===== config.mk =====
export PLATFORM = ihp-sg13g2
export DESIGN_NAME = ifetch_unit
export DESIGN_NICKNAME = d
export VERILOG_FILES = /design/src/rtl/ifetch_unit.sv
export SDC_FILE = /design/constraint.sdc
export NUM_CORES = 1
export LEC_CHECK = 0
export BUFFER_PORTS_ARGS = -buffer_cell sg13g2_buf_2
export CELL_PAD_IN_SITES_DETAIL_PLACEMENT = 1
export CELL_PAD_IN_SITES_GLOBAL_PLACEMENT = 1
export CORE_ASPECT_RATIO = 1.25
export CORE_MARGIN = 25
export CORE_UTILIZATION = 40
export CTS_CLUSTER_SIZE = 5
export DETAILED_ROUTE_END_ITERATION = 10
export PLACE_DENSITY = 0.73
export SYNTH_ARGS = -nofsm -noshare
export SYNTH_HDL_FRONTEND = slang
export SYNTH_SLANG_ARGS = --single-unit

===== constraint.sdc =====
create_clock -name clk_i -period 4.5 [get_ports clk_i]
set_clock_uncertainty 0.2 [all_clocks]
set_input_delay 0.45 -clock clk_i [delete_from_list [all_inputs] [get_ports clk_i]]
set_output_delay 0.45 -clock clk_i [all_outputs]
set_load 0.01 [all_outputs]

===== src/rtl/ifetch_unit.sv =====
// Instruction fetch unit: PC, credit-limited imem requests, in-order {pc, inst} output queue.
// Define IFU_MISALIGN_CHECK_EN to enable the sticky misaligned-redirect fault (fault_o).
module ifetch_unit #(
    parameter int unsigned     XLEN      = 32,
    parameter logic [XLEN-1:0] RESET_PC  = '0,
    parameter int unsigned     BUF_DEPTH = 2
) (
    input  logic            clk_i,
    input  logic            rst_i,
    output logic            imem_req_o,
    output logic [XLEN-1:0] imem_addr_o,
    input  logic            imem_gnt_i,
    input  logic            imem_rvalid_i,
    input  logic [XLEN-1:0] imem_rdata_i,
    input  logic            redirect_i,
    input  logic [XLEN-1:0] redirect_pc_i,
    input  logic            stall_i,
    output logic            valid_o,
    output logic [XLEN-1:0] pc_o,
    output logic [XLEN-1:0] inst_o
`ifdef IFU_MISALIGN_CHECK_EN
    ,
    output logic            fault_o
`endif
);
    localparam int unsigned      PTR_W      = $clog2(BUF_DEPTH);
    localparam int unsigned      CNT_W      = $clog2(BUF_DEPTH + 1);
    localparam logic [XLEN-1:0]  NOP        = XLEN'(32'h0000_0013);
    localparam logic [XLEN-1:0]  ALIGN_MASK = ~XLEN'(3);
    localparam logic [CNT_W:0]   DEPTH      = (CNT_W + 1)'(BUF_DEPTH);
    localparam logic [PTR_W-1:0] LAST       = PTR_W'(BUF_DEPTH - 1);

    logic [XLEN-1:0]  fetch_pc_q, fetch_pc_d;
    logic [XLEN-1:0]  rsp_pc_q, rsp_pc_d;
    logic [CNT_W-1:0] outstanding_q, outstanding_d;
    logic [CNT_W-1:0] discard_q, discard_d;
    logic [CNT_W-1:0] count_q, count_d;
    logic [PTR_W-1:0] head_q, head_d;
    logic [PTR_W-1:0] tail;
    logic [CNT_W:0]   used, tail_sum;
    logic [XLEN-1:0]  fifo_pc_q   [BUF_DEPTH];
    logic [XLEN-1:0]  fifo_pc_d   [BUF_DEPTH];
    logic [XLEN-1:0]  fifo_inst_q [BUF_DEPTH];
    logic [XLEN-1:0]  fifo_inst_d [BUF_DEPTH];
    logic             pop, push, gnt, fault;

`ifdef IFU_MISALIGN_CHECK_EN
    logic fault_q, fault_d;

    always_comb begin
        fault   = fault_q;
        fault_o = fault_q;
        fault_d = fault_q | (redirect_i & (|redirect_pc_i[1:0]));
    end
`else
    assign fault = 1'b0;
`endif

    always_comb begin
        valid_o = (count_q != '0) && !fault;
        pc_o    = valid_o ? fifo_pc_q[head_q] : '0;
        inst_o  = valid_o ? fifo_inst_q[head_q] : NOP;

        pop  = valid_o && !stall_i;
        push = imem_rvalid_i && (discard_q == '0);
        // Credit check counts the slot freed by this cycle's pop, so a full-rate stream never bubbles.
        used = (CNT_W + 1)'(outstanding_q) + (CNT_W + 1)'(count_q) - (CNT_W + 1)'(pop);
        imem_req_o  = !rst_i && !redirect_i && !fault && (used < DEPTH);
        imem_addr_o = fetch_pc_q;
        gnt         = imem_req_o && imem_gnt_i;

        tail_sum = (CNT_W + 1)'(head_q) + (CNT_W + 1)'(count_q);
        tail     = (tail_sum >= DEPTH) ? PTR_W'(tail_sum - DEPTH) : PTR_W'(tail_sum);

        fetch_pc_d    = fetch_pc_q;
        rsp_pc_d      = rsp_pc_q;
        discard_d     = discard_q;
        head_d        = head_q;
        fifo_pc_d     = fifo_pc_q;
        fifo_inst_d   = fifo_inst_q;
        outstanding_d = outstanding_q + CNT_W'(gnt) - CNT_W'(imem_rvalid_i);
        count_d       = count_q + CNT_W'(push) - CNT_W'(pop);

        if (gnt) begin
            fetch_pc_d = fetch_pc_q + XLEN'(4);
        end
        if (imem_rvalid_i && !push) begin
            discard_d = discard_q - CNT_W'(1);
        end
        // Accepted responses are sequential from the last redirect target, so one running pc suffices.
        if (push) begin
            fifo_pc_d[tail]   = rsp_pc_q;
            fifo_inst_d[tail] = imem_rdata_i;
            rsp_pc_d          = rsp_pc_q + XLEN'(4);
        end
        if (pop) begin
            head_d = (head_q == LAST) ? '0 : head_q + PTR_W'(1);
        end

        if (redirect_i) begin
            count_d       = '0;
            head_d        = '0;
            outstanding_d = outstanding_q - CNT_W'(imem_rvalid_i);
            discard_d     = outstanding_d;
            fetch_pc_d    = redirect_pc_i & ALIGN_MASK;
            rsp_pc_d      = redirect_pc_i & ALIGN_MASK;
        end
    end

    always_ff @(posedge clk_i) begin
        if (rst_i) begin
            fetch_pc_q    <= RESET_PC;
            rsp_pc_q      <= RESET_PC;
            outstanding_q <= '0;
            discard_q     <= '0;
            count_q       <= '0;
            head_q        <= '0;
`ifdef IFU_MISALIGN_CHECK_EN
            fault_q       <= 1'b0;
`endif
        end else begin
            fetch_pc_q    <= fetch_pc_d;
            rsp_pc_q      <= rsp_pc_d;
            outstanding_q <= outstanding_d;
            discard_q     <= discard_d;
            count_q       <= count_d;
            head_q        <= head_d;
`ifdef IFU_MISALIGN_CHECK_EN
            fault_q       <= fault_d;
`endif
        end
    end

    always_ff @(posedge clk_i) begin
        fifo_pc_q   <= fifo_pc_d;
        fifo_inst_q <= fifo_inst_d;
    end

endmodule


After elaboration in Yosys (flattened, before gate mapping)
Index checks and enable logic that the tools add are counted.
W data, S select, Z words.
{ "totals": {"ram_bits": 0, "mem_count": 0, "ff_bits": 199, "wordCells": 70, "inputBits": 70, "latchBits": 0, "out_inout_bits": 98, "romBits": 0} }
{ "op_classes": {"mul": 0, "bitwise": 2, "muxes": 21, "n_eq_ne": 0, "n_addsub": 13, "n_lt_le_gt_ge": 5, "n_reduce_logical": 17, "shifts": 0, "n_div": 0} }
{ "ops": {"columns": ["cell", "n"], "rows": [
  ["$mux W32", 13],
  ["$bwmux W64", 2],
  ["$add A32 B3 Y32 const B", 2],
  ["$demux W32 S1", 1],
  ["$reduce_bool A2 Y1", 4],
  ["$logic_and A1 B1 Y1", 7],
  ["$mux W2", 3],
  ["$sub A2 B1 Y2", 3],
  ["$add A2 B1 Y2", 2],
  ["$ge A2 B2 Y1 const B", 2],
  ["$logic_not A1 Y1", 4],
  ["$not A1 Y2", 2],
  ["$add A1 B2 Y3", 1],
  ["$add A2 B2 Y3", 1],
  ["$ge A3 B2 Y1 const B", 1],
  ["$lt A3 B2 Y1 const B", 1],
  ["$sub A3 B1 Y3", 1],
  ["$logic_not A2 Y1", 1],
  ["$lt A2 B1 Y1 const B", 1],
  ["$mux W1", 2],
  ["$reduce_or A2 Y1", 1],
  ["$sub A2 B1 Y2 const B", 1],
  ["$add A1 B1 Y1 const B", 1],
  ["$sub A1 B1 Y1 const B", 1]
]} }

Longest topological paths before layout
Gate-level depths: netlist of the first run.
{ "logic_depth": {"word_depth": 9, "mapped_depth": 9} }

Worst setup path before layout of the first run
OpenSTA, ideal clock, no wires.
{ "synth_path": {"kind": "input port to output port", "start": "input stall_i", "end": "output imem_req_o", "t_arrival_ns": 1.056, "stages": 6, "slack_ns": 2.794, "required_time_ns": 3.850, "path_cell_list": "buf_2 -> a21o_1 -> a221oi_1 -> buf_2 -> buf_8 -> buf_8"} }
{ "synth_via": {"elab_chain_cells": 5} }
{ "synth_rtl": {"columns": ["item", "line_no", "text"], "rows": [
  ["start: declaration", "17", "input logic stall_i,"],
  ["$logic_not A1 Y1", "64", "pop = valid_o && !stall_i;"],
  ["$logic_and A1 B1 Y1", "64", null],
  ["$sub A3 B1 Y3", "67", "used = (CNT_W + 1)'(outstanding_q) + (CNT_W + 1)'(count_q) - (CNT_W + 1)'(pop);"],
  ["$lt A3 B2 Y1", "68", "imem_req_o = !rst_i && !redirect_i && !fault && (used < DEPTH);"],
  ["$logic_and A1 B1 Y1", "68", null],
  ["end: declaration", "10", "output logic imem_req_o,"]
]} }
Every way passes these cells.

Worst setup path after layout of the first run
{ "layout_path": {"start": "register count_q[0]", "end": "output inst_o[31]"} }
{ "layout_via": {"elab_chain_cells": 2} }
{ "layout_rtl": {"columns": ["item", "line_no", "text"], "rows": [
  ["start: declaration", "37", "logic [CNT_W-1:0] count_q, count_d;"],
  ["start signal: assignment", "126", "count_q <= count_d;"],
  ["$reduce_bool A2 Y1", "60", "valid_o = (count_q != '0) && !fault;"],
  ["$mux W32", "62", "inst_o = valid_o ? fifo_inst_q[head_q] : NOP;"],
  ["end: declaration", "20", "output logic [XLEN-1:0] inst_o"]
]} }
Every way passes these cells.

==> results of run 1 <==
-- logic make-up after synthesis --
family	share of synthesized area, %
flops	51.5
other cells	0.0798
compound gates	9.58
simple gates	17.1
buf+inv	6.09
xor+xnor	2.71
mux	13.0
-- final cells by class --
type                       instances  area [µm²]
clock buffer                      49        1500
sequential                       191        9360
tie                              195        1420
fill                            2962       22400
clock inverter                     1        5.44
timing repair buffer             247        2080
multi-input combinational        685        7700
inverter                          19         103
-- layer usage --
layer | up-vias | track usage, %
Metal5 | - | 0
Metal4 | 0 | 0
Metal3 | 66 | 12.2
Metal2 | 3485 | 17.2
Metal1 | 4183 | -
-- cell usage in the layout (no fill, tap or decap), types with 20 or more instances in the layout --
cell / n
buf_2: 161
buf_1: 86
mux2_1: 128
nand4_1: 22
nand2b_1: 64
a21oi_1: 118
nor2_1: 39
inv_1: 20
nand3_1: 21
dfrbpq_1: 191
o21ai_1: 41
tiehi: 191
buf_8: 33
nand2_1: 88
-- power breakdown --
| part | switching [mW] | total [mW] | internal, mW |
|---|---|---|---|
| Combinational | 0.196 | 0.463 | 0.267 |
| Sequential | 0.135 | 2.90 | 2.76 |
| Clock | 0.531 | 1.59 | 1.06 |
-- flip-flops by register name, indices dropped and copies added (netlist names) --
name	cells
head_q	1
imem_addr_o	30
outstanding_q	2
fifo_pc_q	60
discard_q	2
fifo_inst_q	64
rsp_pc_q	30
count_q	2
-- through the flow --
| stage | power [mW] | std cells |
|---|---|---|
| 6_report | 4.95 | 1387 |
| 5_1_grt | 5.14 | 1387 |
| 4_1_cts | 4.99 | 1387 |
| 3_5_place_dp | 3.38 | 1337 |
| 3_3_place_gp | 3.36 | 1337 |
| 2_1_floorplan | 3.23 | 1191 |
-- worst max-delay path, cell delays in order (launching register included) --
cell      delay, ns
dfrbpq_1       0.25
nor2_1         0.25
buf_1          0.21
buf_1          0.16
buf_1          0.20
buf_1          0.21
a21oi_1        0.07
buf_2          0.11
-- path summary, 6_finish.rpt --
check | start | endpoint | slack [ns] | cells past startpoint
max | count_q[0] | inst_o[31] | 2.02 | 7
min | rst_i | imem_addr_o[30] | 0.06 | 2
max reg2reg | discard_q[0] | fifo_inst_q[30] | 2.38 | 7
min reg2reg | fifo_pc_q[28] | fifo_pc_q[28] | 0.12 | 1
==> summary.txt, run 1 <==
Detailed routing
  • ANT nets after route: 0
  • # DRC: 0
  • Metal2 WL: 20,000 µm
  • Routed wl Metal3: about 18,000 µm
  • Drt via density: ~5.6
  • Initial DRC count: ~350
  • Routed wire length on Metal4: a little under 400 µm
  • Routed wire length: about 38,000 µm
  • Pre-Repair DR Iteration Count: 4
  • Routed WL per cell: ~28 µm
  • DR top layer: Metal4
  • Vias: between 7k and 8k

Placed design
  • I/O Buffers: 161
  • Cell area after placement: roughly 0.021 mm²
  • Final Wtd Congestion: between 0.5 and 0.6
  • DP Wirelength: around 30,000 µm
  • Setup WS pre-CTS: 1.98 ns

STA
  • Worst-margin pin slew: 0.566 ns
  • Period Utilization, post-route: 55.2%
  • Setup TNS: 0 ns
  • Max Clk Rate: between 0.4 and 0.5 GHz
  • Period minus WS final: around 2.5 ns
  • Max-slew violations: 0
  • RSZ-0062 raised after global routing: false
  • Final worst slack: roughly 2 ns
  • Max-fanout violation count: 1
  • Finish-stage setup viols: 0
  • Final Hold Vio Count: 0
  • Worst slew margin: approximately 77%
  • Min Hold Slack: between 0.06 and 0.07 ns

Global route
  • Grt ovf: 0
  • GRT Total Usage: under 10%
  • Antenna violations before repair: 0
  • Largest net degree at the start of global routing: 17
  • Vias in the first global route: ~8.3k
  • First-pass GRT wire length: 58,800 µm

Logic synthesis
  • Cells after Synth: around 1,000
  • Synth top area cells: dfrbpq_1 51%, mux2_1 13%, a21oi_1 5.9%
  • Synth cell types: 35
  • Most common cell in the netlist: dfrbpq_1
  • Most common library cells after synthesis: 191 x dfrbpq_1, 128 x mux2_1, 118 x a21oi_1, 88 x nand2_1, 64 x nand2b_1
  • Synth Cell Area: 0.0182 mm²
  • Mean post-synth cell area: ~18 µm²
  • Seq cells post-synth: 191
  • Cell taking the most area after synthesis: dfrbpq_1
  • Post-synthesis sequential area ratio: 51.5%
  • YS warnings: 1
  • Post-synth top flop: dfrbpq_1
  • Post-synth top area share: roughly half

Pwr
  • Leak: between 1000 and 1500 nW
  • Pwr Density: about 220 mW/mm²
  • Maximum VDD drop: about 3400 µV

CTS
  • CTS tree: built
  • CTS sink cnt: approximately 190
  • Setup bufs post-CTS: 0
  • Clk Latency, worst-skew pair: roughly 0.37 ns
  • CTS-repair resized insts: 0
  • CTS clock-pin slew for the worst setup and hold paths: around 0.030 ns
  • Num CTS Buffers: approximately 50
  • Max Root-Sink Buffers: 3
  • Hold Buf Count CTS: 0
  • H-tree levels: 5
  • Root Buffer: buf_8

Floorplanning
  • Die Wd: between 200 and 250 µm
  • DIE AREA: roughly 0.07 mm²
  • I/O pins: 168
  • Core Rows: 62
  • Die height: ~290 µm
  • N_taps: 0
  • Core area: 0.0445 mm²
  • Initial cell density of the core: 40.8%

Final layout
  • Antenna diodes: 0
  • Core Util, Final: 49.8%
  • Final instance area: around 0.022 mm²
  • Net count, final: 1,458
  • Area growth syn-to-layout: 22.0%
  • Share of cells above drive strength 1: between 10% and 20%

Run status
  • Failing checks: fanout limit
  • Outcome: finished, violations left

Setup path
  • Worst Path Arrival: 1.83 ns
  • Crit path max fanout: 8
  • Crit end category: output port
  • Critical Path Source Type: register
  • Setup Crit Path Kind: register to output port
  • Critical Path RT: just under 4 ns

Hold path
  • Worst hold-check path type: input port to register

Job
  • Max-cap violations: 0
Note: power is estimated with default switching activity, not from simulation.
==> run 2, diff against run 1 <==
- ABC_AREA: default -> 1
- PLACE_DENSITY: 0.73 -> 0.79
- clock period: 4.5 -> 2.23 ns (I/O delays scaled with it)
==> run 2 against run 1 <==
The run ends with fanout limit, setup timing unresolved. Non-clock buffer count grew 228. Combinational power increased to 2.6 times the previous value. Synthesized cell count increased by 19%. Die area fell by 3.0%. Global-route usage increased by 2.7 points. Critical path depth grew 13. Worst hold slack got worse by 0.050 ns. First-iteration DRC count grew 57%. Sequential share of layout area shrank 4.1 points. Clock power increased by 100%. Final cell count grew 31%. Critical endpoint is now imem_addr_o[29]. Largest power group unchanged.
==> summary.txt, run 2 <==
Pwr
  • Pwr Density: roughly 420 mW/mm²
  • Maximum VDD drop: 21,100 µV
  • Psw: between 2 and 2.5 mW
  • Comb pwr share: between 10% and 20%
  • Switching part of the total: between 20 and 25%
  • Leak: between 1000 and 1500 nW
  • Seq pwr share: around 57%
  • P_int: 8.23 mW
  • Clk pwr share: between 30% and 40%

Setup path
  • Max incr delay on CP: ~0.19 ns
  • Worst Path Arrival: ~2.8 ns
  • CP bufs+invs: 5
  • Most frequent CP cell: nor3_2
  • Worst-path cell chain: nand2_2 -> nor3_2 -> nand4_1 -> buf_4 -> nor3_2 -> nand4_1 -> buf_4 -> nor3_2 -> nand4_1 -> buf_2 -> nor3_2 -> nand3_1 -> nor3_2 -> nand3_1 -> buf_4 -> nor3_2 -> buf_1 -> nor2_2 -> o21ai_1 -> a21oi_1
  • Setup Crit Path Kind: register to register
  • Critical Path Source Type: register
  • Critical Path RT: 2.28 ns
  • Crit path max fanout: 5
  • Crit end category: register
  • Critical path's top delay family: simple AND/OR/NAND/NOR gates
  • Slowest CP cell: dfrbpq_2

CTS
  • Num CTS Buffers: 49
  • Root Buffer: buf_8
  • Max Root-Sink Buffers: 3
  • CTS tree: built
  • CTS sink cnt: roughly 190
  • H-tree levels: 5
  • Clk Latency, worst-skew pair: 0.38 ns
  • CTS clock-pin slew for the worst setup and hold paths: around 0.030 ns

Detailed routing
  • Routed WL per cell: around 27 µm
  • Drt via density: around 5.5
  • Metal2 WL: about 28,000 µm
  • # DRC: 0
  • Pre-Repair DR Iteration Count: 4
  • Vias: 9,953
  • Routed wl Metal3: around 20,000 µm
  • DR top layer: Metal5
  • Routed wire length: about 50,000 µm
  • Initial DRC count: 541
  • Routed wire length on Metal4: between 1500 and 2000 µm
  • ANT nets after route: 0

STA
  • Max Clk Rate: approximately 0.36 GHz
  • Max-fanout violation count: 1
  • Period minus WS final: between 2 and 3 ns
  • RSZ-0062 raised after global routing: true
  • Final worst slack: -0.546 ns
  • Max-slew violations: 0
  • Final Hold Vio Count: 0
  • Worst-margin pin slew: between 0.3 and 0.4 ns
  • Worst slew margin: 86.2%
  • Finish-stage setup viols: 19
  • Period Utilization, post-route: 124%

Logic synthesis
  • Cells after Synth: roughly 1.2k
  • YS warnings: 1
  • Post-synth top area share: 53.5%
  • Cell taking the most area after synthesis: dfrbpq_1
  • Compound-Gate Fraction of Synth Area: 22.0%
  • Post-synth top flop: dfrbpq_1
  • Most common cell in the netlist: o21ai_1
  • Synth cell types: 28
  • Synth Cell Area: 0.0175 mm²
  • Post-synthesis sequential area ratio: 53.5%
  • Mean post-synth cell area: around 15 µm²
  • Synth top area cells: dfrbpq_1 53%, o21ai_1 12%, nand2_1 7.9%
  • Mux cell area share after synthesis: 0%
  • Most common library cells after synthesis: 231 x o21ai_1, 191 x dfrbpq_1, 191 x nand2_1, 172 x inv_1, 134 x a21oi_1
  • Simple-Gate Fraction of Synth Area: 14.8%
  • Seq cells post-synth: 191
  • Main combinational cell family by area after synthesis: compound AO/OA/AOI/OAI gates
  • XOR/XNOR Fraction of Synth Area: less than 1%

Floorplanning
  • Core Rows: 61
  • N_taps: 0
  • Die Wd: ~240 µm
  • Initial cell density of the core: about two fifths
  • Die height: between 200 and 300 µm
  • I/O pins: approximately 170
  • Core area: about 0.043 mm²
  • DIE AREA: just under 0.07 mm²

Final layout
  • Biggest regs: fifo_inst_q (64), fifo_pc_q (60)
  • Max reg flops: 64
  • Most frequent cells in the layout: 231 x o21ai_1, 195 x buf_1, 191 x tiehi
  • Area growth syn-to-layout: 40.6%
  • Final instance area: 0.0246 mm²
  • Antenna diodes: 0
  • Share of cells above drive strength 1: between 15 and 20%
  • Core Util, Final: a little under three fifths
  • Biggest register: fifo_inst_q
  • Commonest non-fill, non-tap cell in the layout: o21ai_1
  • Net count, final: between 1.5k and 2k

Global route
  • Vias in the first global route: about 11k
  • Antenna violations before repair: 0
  • First-pass GRT wire length: approximately 78,000 µm
  • Largest net degree at the start of global routing: 17
  • GRT Total Usage: 9.99%
  • Grt ovf: 0

Placed design
  • Final Wtd Congestion: approximately 0.52
  • I/O Buffers: around 160
  • DP Wirelength: around 33,000 µm
  • Cell area after placement: between 0.02 and 0.025 mm²

Run status
  • Failing checks: fanout limit, setup timing
  • Outcome: finished, violations left

Job
  • Max-cap violations: 0

Hold path
  • Worst hold-check path type: input port to register
==> run 2: through the flow <==
step / std cells / hold WS (ns) / TNS, ns / power [mW] / setup WS [ns]
floorplan: 1376 / 0.0679 / -1.63 / 6.51 / -0.257
global placement: 1622 / 0.0775 / -0.922 / 6.90 / -0.157
detailed placement: 1623 / 0.0810 / -2.05 / 6.97 / -0.286
CTS: 1880 / 0.00306 / -4.26 / 10.3 / -0.226
global route: 1821 / 0.0345 / -8.57 / 10.7 / -0.631
finish: 1821 / 0.0140 / -5.59 / 10.3 / -0.546
==> run 2: worst register-to-register path, delay by kind of cell (launching register included) <==
kind	cells	stage delay, ns
flops	1	0.19
compound gates	2	0.15
buf+inv	5	0.62
simple gates	13	1.51
==> run 2: final timing paths <==
check / start / to / slack (ns) / cells after the start
worst max-delay path: imem_addr_o[2] / imem_addr_o[29] / -0.55 / 20
worst min-delay path: stall_i / head_q / 0.01 / 4
worst max register to register: imem_addr_o[2] / imem_addr_o[29] / -0.55 / 20
worst min register to register: fifo_pc_q[16] / fifo_pc_q[16] / 0.08 / 2
==> run 2: timing repair <==
action,CTS,global route
setup buffers,140,30
hold buffers,66,0
hold endpoints to repair,128,0
endpoints found under the setup margin,11,41
pin swaps,11,40
resized for setup,9,43
==> run 2: area by class of cell <==
class / instances / area, µm²
fill: 2977 / 18300
sequential: 191 / 9370
multi-input combinational: 734 / 6670
timing repair buffer: 475 / 4670
clock buffer: 50 / 1510
tie: 195 / 1420
inverter: 175 / 967
clock inverter: 1 / 5.44
==> run 2: power by group through the flow <==
stage	combinational [mW]	clock, mW	sequential [mW]
finish	1.22	3.24	5.85
global route	1.38	3.43	5.91
CTS	1.19	3.25	5.85
detailed placement	1.09	0	5.88
global placement	1.04	0	5.86
floorplan	0.693	0	5.81
==> run 2: kinds of logic after synthesis <==
logic type,Yosys count
other cells,2
xor+xnor,8
simple gates,318
compound gates,408
buf+inv,256
flops,191
==> run 2: routing by layer <==
layer   track usage (%)  vias to the layer above
Metal1                -                     5139
Metal2             26.3                     4606
Metal3             14.2                      204
Metal4            0.621                        4
Metal5                0                        -
==> run 3, diff against run 2 <==
- CORE_MARGIN: 25 -> default
==> run 3 against run 2 <==
Final cell count shrank 2.1%. Highest routed layer is now Metal4. The run still ends with fanout limit, setup timing unresolved. First-iteration DRC count shrank 18%. Setup slack gained 0.29 ns. Sequential power is essentially flat. Critical path depth shrank 2. Die area shrank 11%. Count of clock-buffer cells in the layout is the same. Critical path type unchanged. Wire length shrank 12%. Sequential share of layout area grew 0.97 points.
==> summary.txt, run 3 (synthesized netlist as in run 2, its figures left out) <==
Pwr
  • Leak: between 1000 and 1500 nW
  • Pwr Density: 426 mW/mm²
  • Maximum VDD drop: 6690 µV

Detailed routing
  • Drt via density: 5.39
  • # DRC: 0
  • Routed wire length: ~43,000 µm
  • ANT nets after route: 0
  • Initial DRC count: around 440
  • Pre-Repair DR Iteration Count: 4
  • Vias: between 9k and 10k
  • Routed WL per cell: about 24 µm

Placed design
  • Cell area after placement: approximately 0.021 mm²
  • Setup WS pre-CTS: -0.212 ns
  • Final Wtd Congestion: around 0.5
  • Dpl cells: 1,635
  • I/O Buffers: 161
  • DP Wirelength: ~32,000 µm

Final layout
  • Biggest register: fifo_inst_q
  • Final instance area: roughly 0.024 mm²
  • Max reg flops: 64
  • Most frequent cells in the layout: 231 x o21ai_1, 193 x buf_1, 191 x tiehi
  • Antenna diodes: 0
  • Fill count: around 3k
  • Biggest regs: fifo_inst_q (64), fifo_pc_q (60)
  • Share of cells above drive strength 1: roughly 15%
  • Post-Layout Cell Count: roughly 1.8k
  • Area growth syn-to-layout: 37.1%
  • Net count, final: approximately 1.9k
  • Commonest non-fill, non-tap cell in the layout: o21ai_1

Hold path
  • Hold path start: fifo_inst_q[12]
  • Worst hold-check path type: register to register
  • Hold Path Stages: 2
  • Worst Hold Path EP: fifo_inst_q[12]

CTS
  • Root Buffer: buf_8
  • CTS sink cnt: 191
  • Clk Latency, worst-skew pair: about 0.38 ns
  • Max Root-Sink Buffers: 3
  • CTS tree: built
  • Num CTS Buffers: 49
  • H-tree levels: 5
  • CTS clock-pin slew for the worst setup and hold paths: 0.03 ns

STA
  • Final worst slack: -0.260 ns
  • Max-fanout violation count: 1
  • Worst-margin pin slew: ~0.32 ns
  • Final Hold Vio Count: 0
  • Period Utilization, post-route: 112%
  • Max-slew violations: 0
  • Period minus WS final: around 2.5 ns
  • Min Hold Slack: roughly 0.088 ns
  • RSZ-0062 raised after global routing: true
  • Max Clk Rate: about 0.4 GHz
  • Worst slew margin: 87.2%
  • Finish-stage setup viols: 12

Setup path
  • Setup Crit Path Kind: register to register
  • Most frequent CP cell: nor3_2
  • Slowest CP cell: dfrbpq_2
  • Max incr delay on CP: roughly 0.19 ns
  • CP bufs+invs: 3
  • Worst Path Arrival: about 2.5 ns
  • Crit end category: register
  • R2r endpoint: rsp_pc_q[28]
  • Critical path's top delay family: simple AND/OR/NAND/NOR gates
  • R2r setup slk: -0.26 ns
  • Critical Path RT: approximately 2.3 ns
  • Worst-path cell chain: nand2_2 -> nor3_2 -> nand4_1 -> nor3_2 -> nand4_1 -> nor3_2 -> nand4_1 -> buf_2 -> nor3_2 -> nand3_1 -> nor3_2 -> nand3_1 -> buf_4 -> buf_8 -> nand2b_1 -> a21oi_1 -> nand3_1 -> a21oi_1
  • Crit path max fanout: 4
  • Worst R2R Path Depth: 18
  • Critical Path Source Type: register
  • Reg-to-reg startpoint: rsp_pc_q[3]

Global route
  • First-pass GRT wire length: slightly below 70,000 µm
  • Antenna violations before repair: 0
  • Largest net degree at the start of global routing: 17
  • Vias in the first global route: between 10k and 15k
  • GRT Total Usage: about a tenth
  • Grt ovf: 0

Floorplanning
  • I/O pins: roughly 170
  • N_taps: 0
  • Initial cell density of the core: 40.7%
  • DIE AREA: about 0.060 mm²
  • Die Wd: 222 µm
  • Core area: 0.0431 mm²
  • Core Rows: 61
  • Die height: 269 µm

Run status
  • Outcome: finished, violations left
  • Failing checks: fanout limit, setup timing

Job
  • Max-cap violations: 0
==> run 3: cell count changes in the layout (fill, tap and decap cells not counted), moves of 4 or more <==
cell and delta:
nand2_1 +4, nand2_2 -4, a21oi_2 -10, buf_8 -7, a21oi_1 +10, buf_4 -17, buf_2 -14
==> run 3: what timing repair did <==
| action | CTS | global route |
|---|---|---|
| pin swaps | 5 | 5 |
| hold buffers | 67 | 0 |
| setup buffers | 28 | 12 |
| hold endpoints to repair | 129 | 0 |
| endpoints found under the setup margin | 11 | 38 |
| gates resized for setup | 4 | 20 |
==> run 3: worst max-delay path by stage <==
stage,slack (ns),cells after the start,startpoint,to
global route,-0.52,16,imem_addr_o[3],imem_addr_o[29]
floorplan,-0.26,18,rsp_pc_q[3],rsp_pc_q[31]
CTS,-0.23,18,rsp_pc_q[3],rsp_pc_q[28]
global placement,-0.11,18,rsp_pc_q[3],rsp_pc_q[31]
detailed placement,-0.21,18,rsp_pc_q[3],rsp_pc_q[28]
finish,-0.26,18,rsp_pc_q[3],rsp_pc_q[28]
==> run 3: worst reg2reg max path, stage by stage (launching register included) <==
cell and delay [ns]:
dfrbpq_2 0.19, nand2_2 0.06, nor3_2 0.09, nand4_1 0.18, nor3_2 0.12, nand4_1 0.16, nor3_2 0.15, nand4_1 0.11
buf_2 0.11, nor3_2 0.09, nand3_1 0.13, nor3_2 0.11, nand3_1 0.09, buf_4 0.10, buf_8 0.07, nand2b_1 0.10
a21oi_1 0.10, nand3_1 0.09, a21oi_1 0.09
==> run 3: final cells by class <==
type / count / area, µm² / area share (%)
clock inverter: 1 / 5.44 / 0.0227
inverter: 175 / 969 / 4.04
clock buffer: 50 / 1510 / 6.30
multi-input combinational: 734 / 6590 / 27.5
sequential: 191 / 9370 / 39.0
tie: 195 / 1420 / 5.90
timing repair buffer: 436 / 4130 / 17.2
==> run 3: through the flow <==
stage                     TNS [ns]  power [mW]  util, %
after floorplan              -1.63        6.51        -
after global placement      -0.708        6.87     48.9
after detailed placement     -1.54        6.95     49.0
after CTS                    -1.83        10.3     55.5
after global routing         -5.68        10.6     55.7
final                        -1.89        10.2     55.7
==> run 3: routing by layer <==
layer   routed length, µm  track usage [%]
Metal2              24400             24.7
Metal3              18200             14.5
Metal4                887           0.0430
Metal5                  0                0
==> run 3: power breakdown <==
group / switching (mW) / internal, mW / total (mW)
Sequential: 0.250 / 5.60 / 5.85
Combinational: 0.701 / 0.468 / 1.17
Clock: 1.06 / 2.14 / 3.20
Total: 2.02 / 8.20 / 10.2
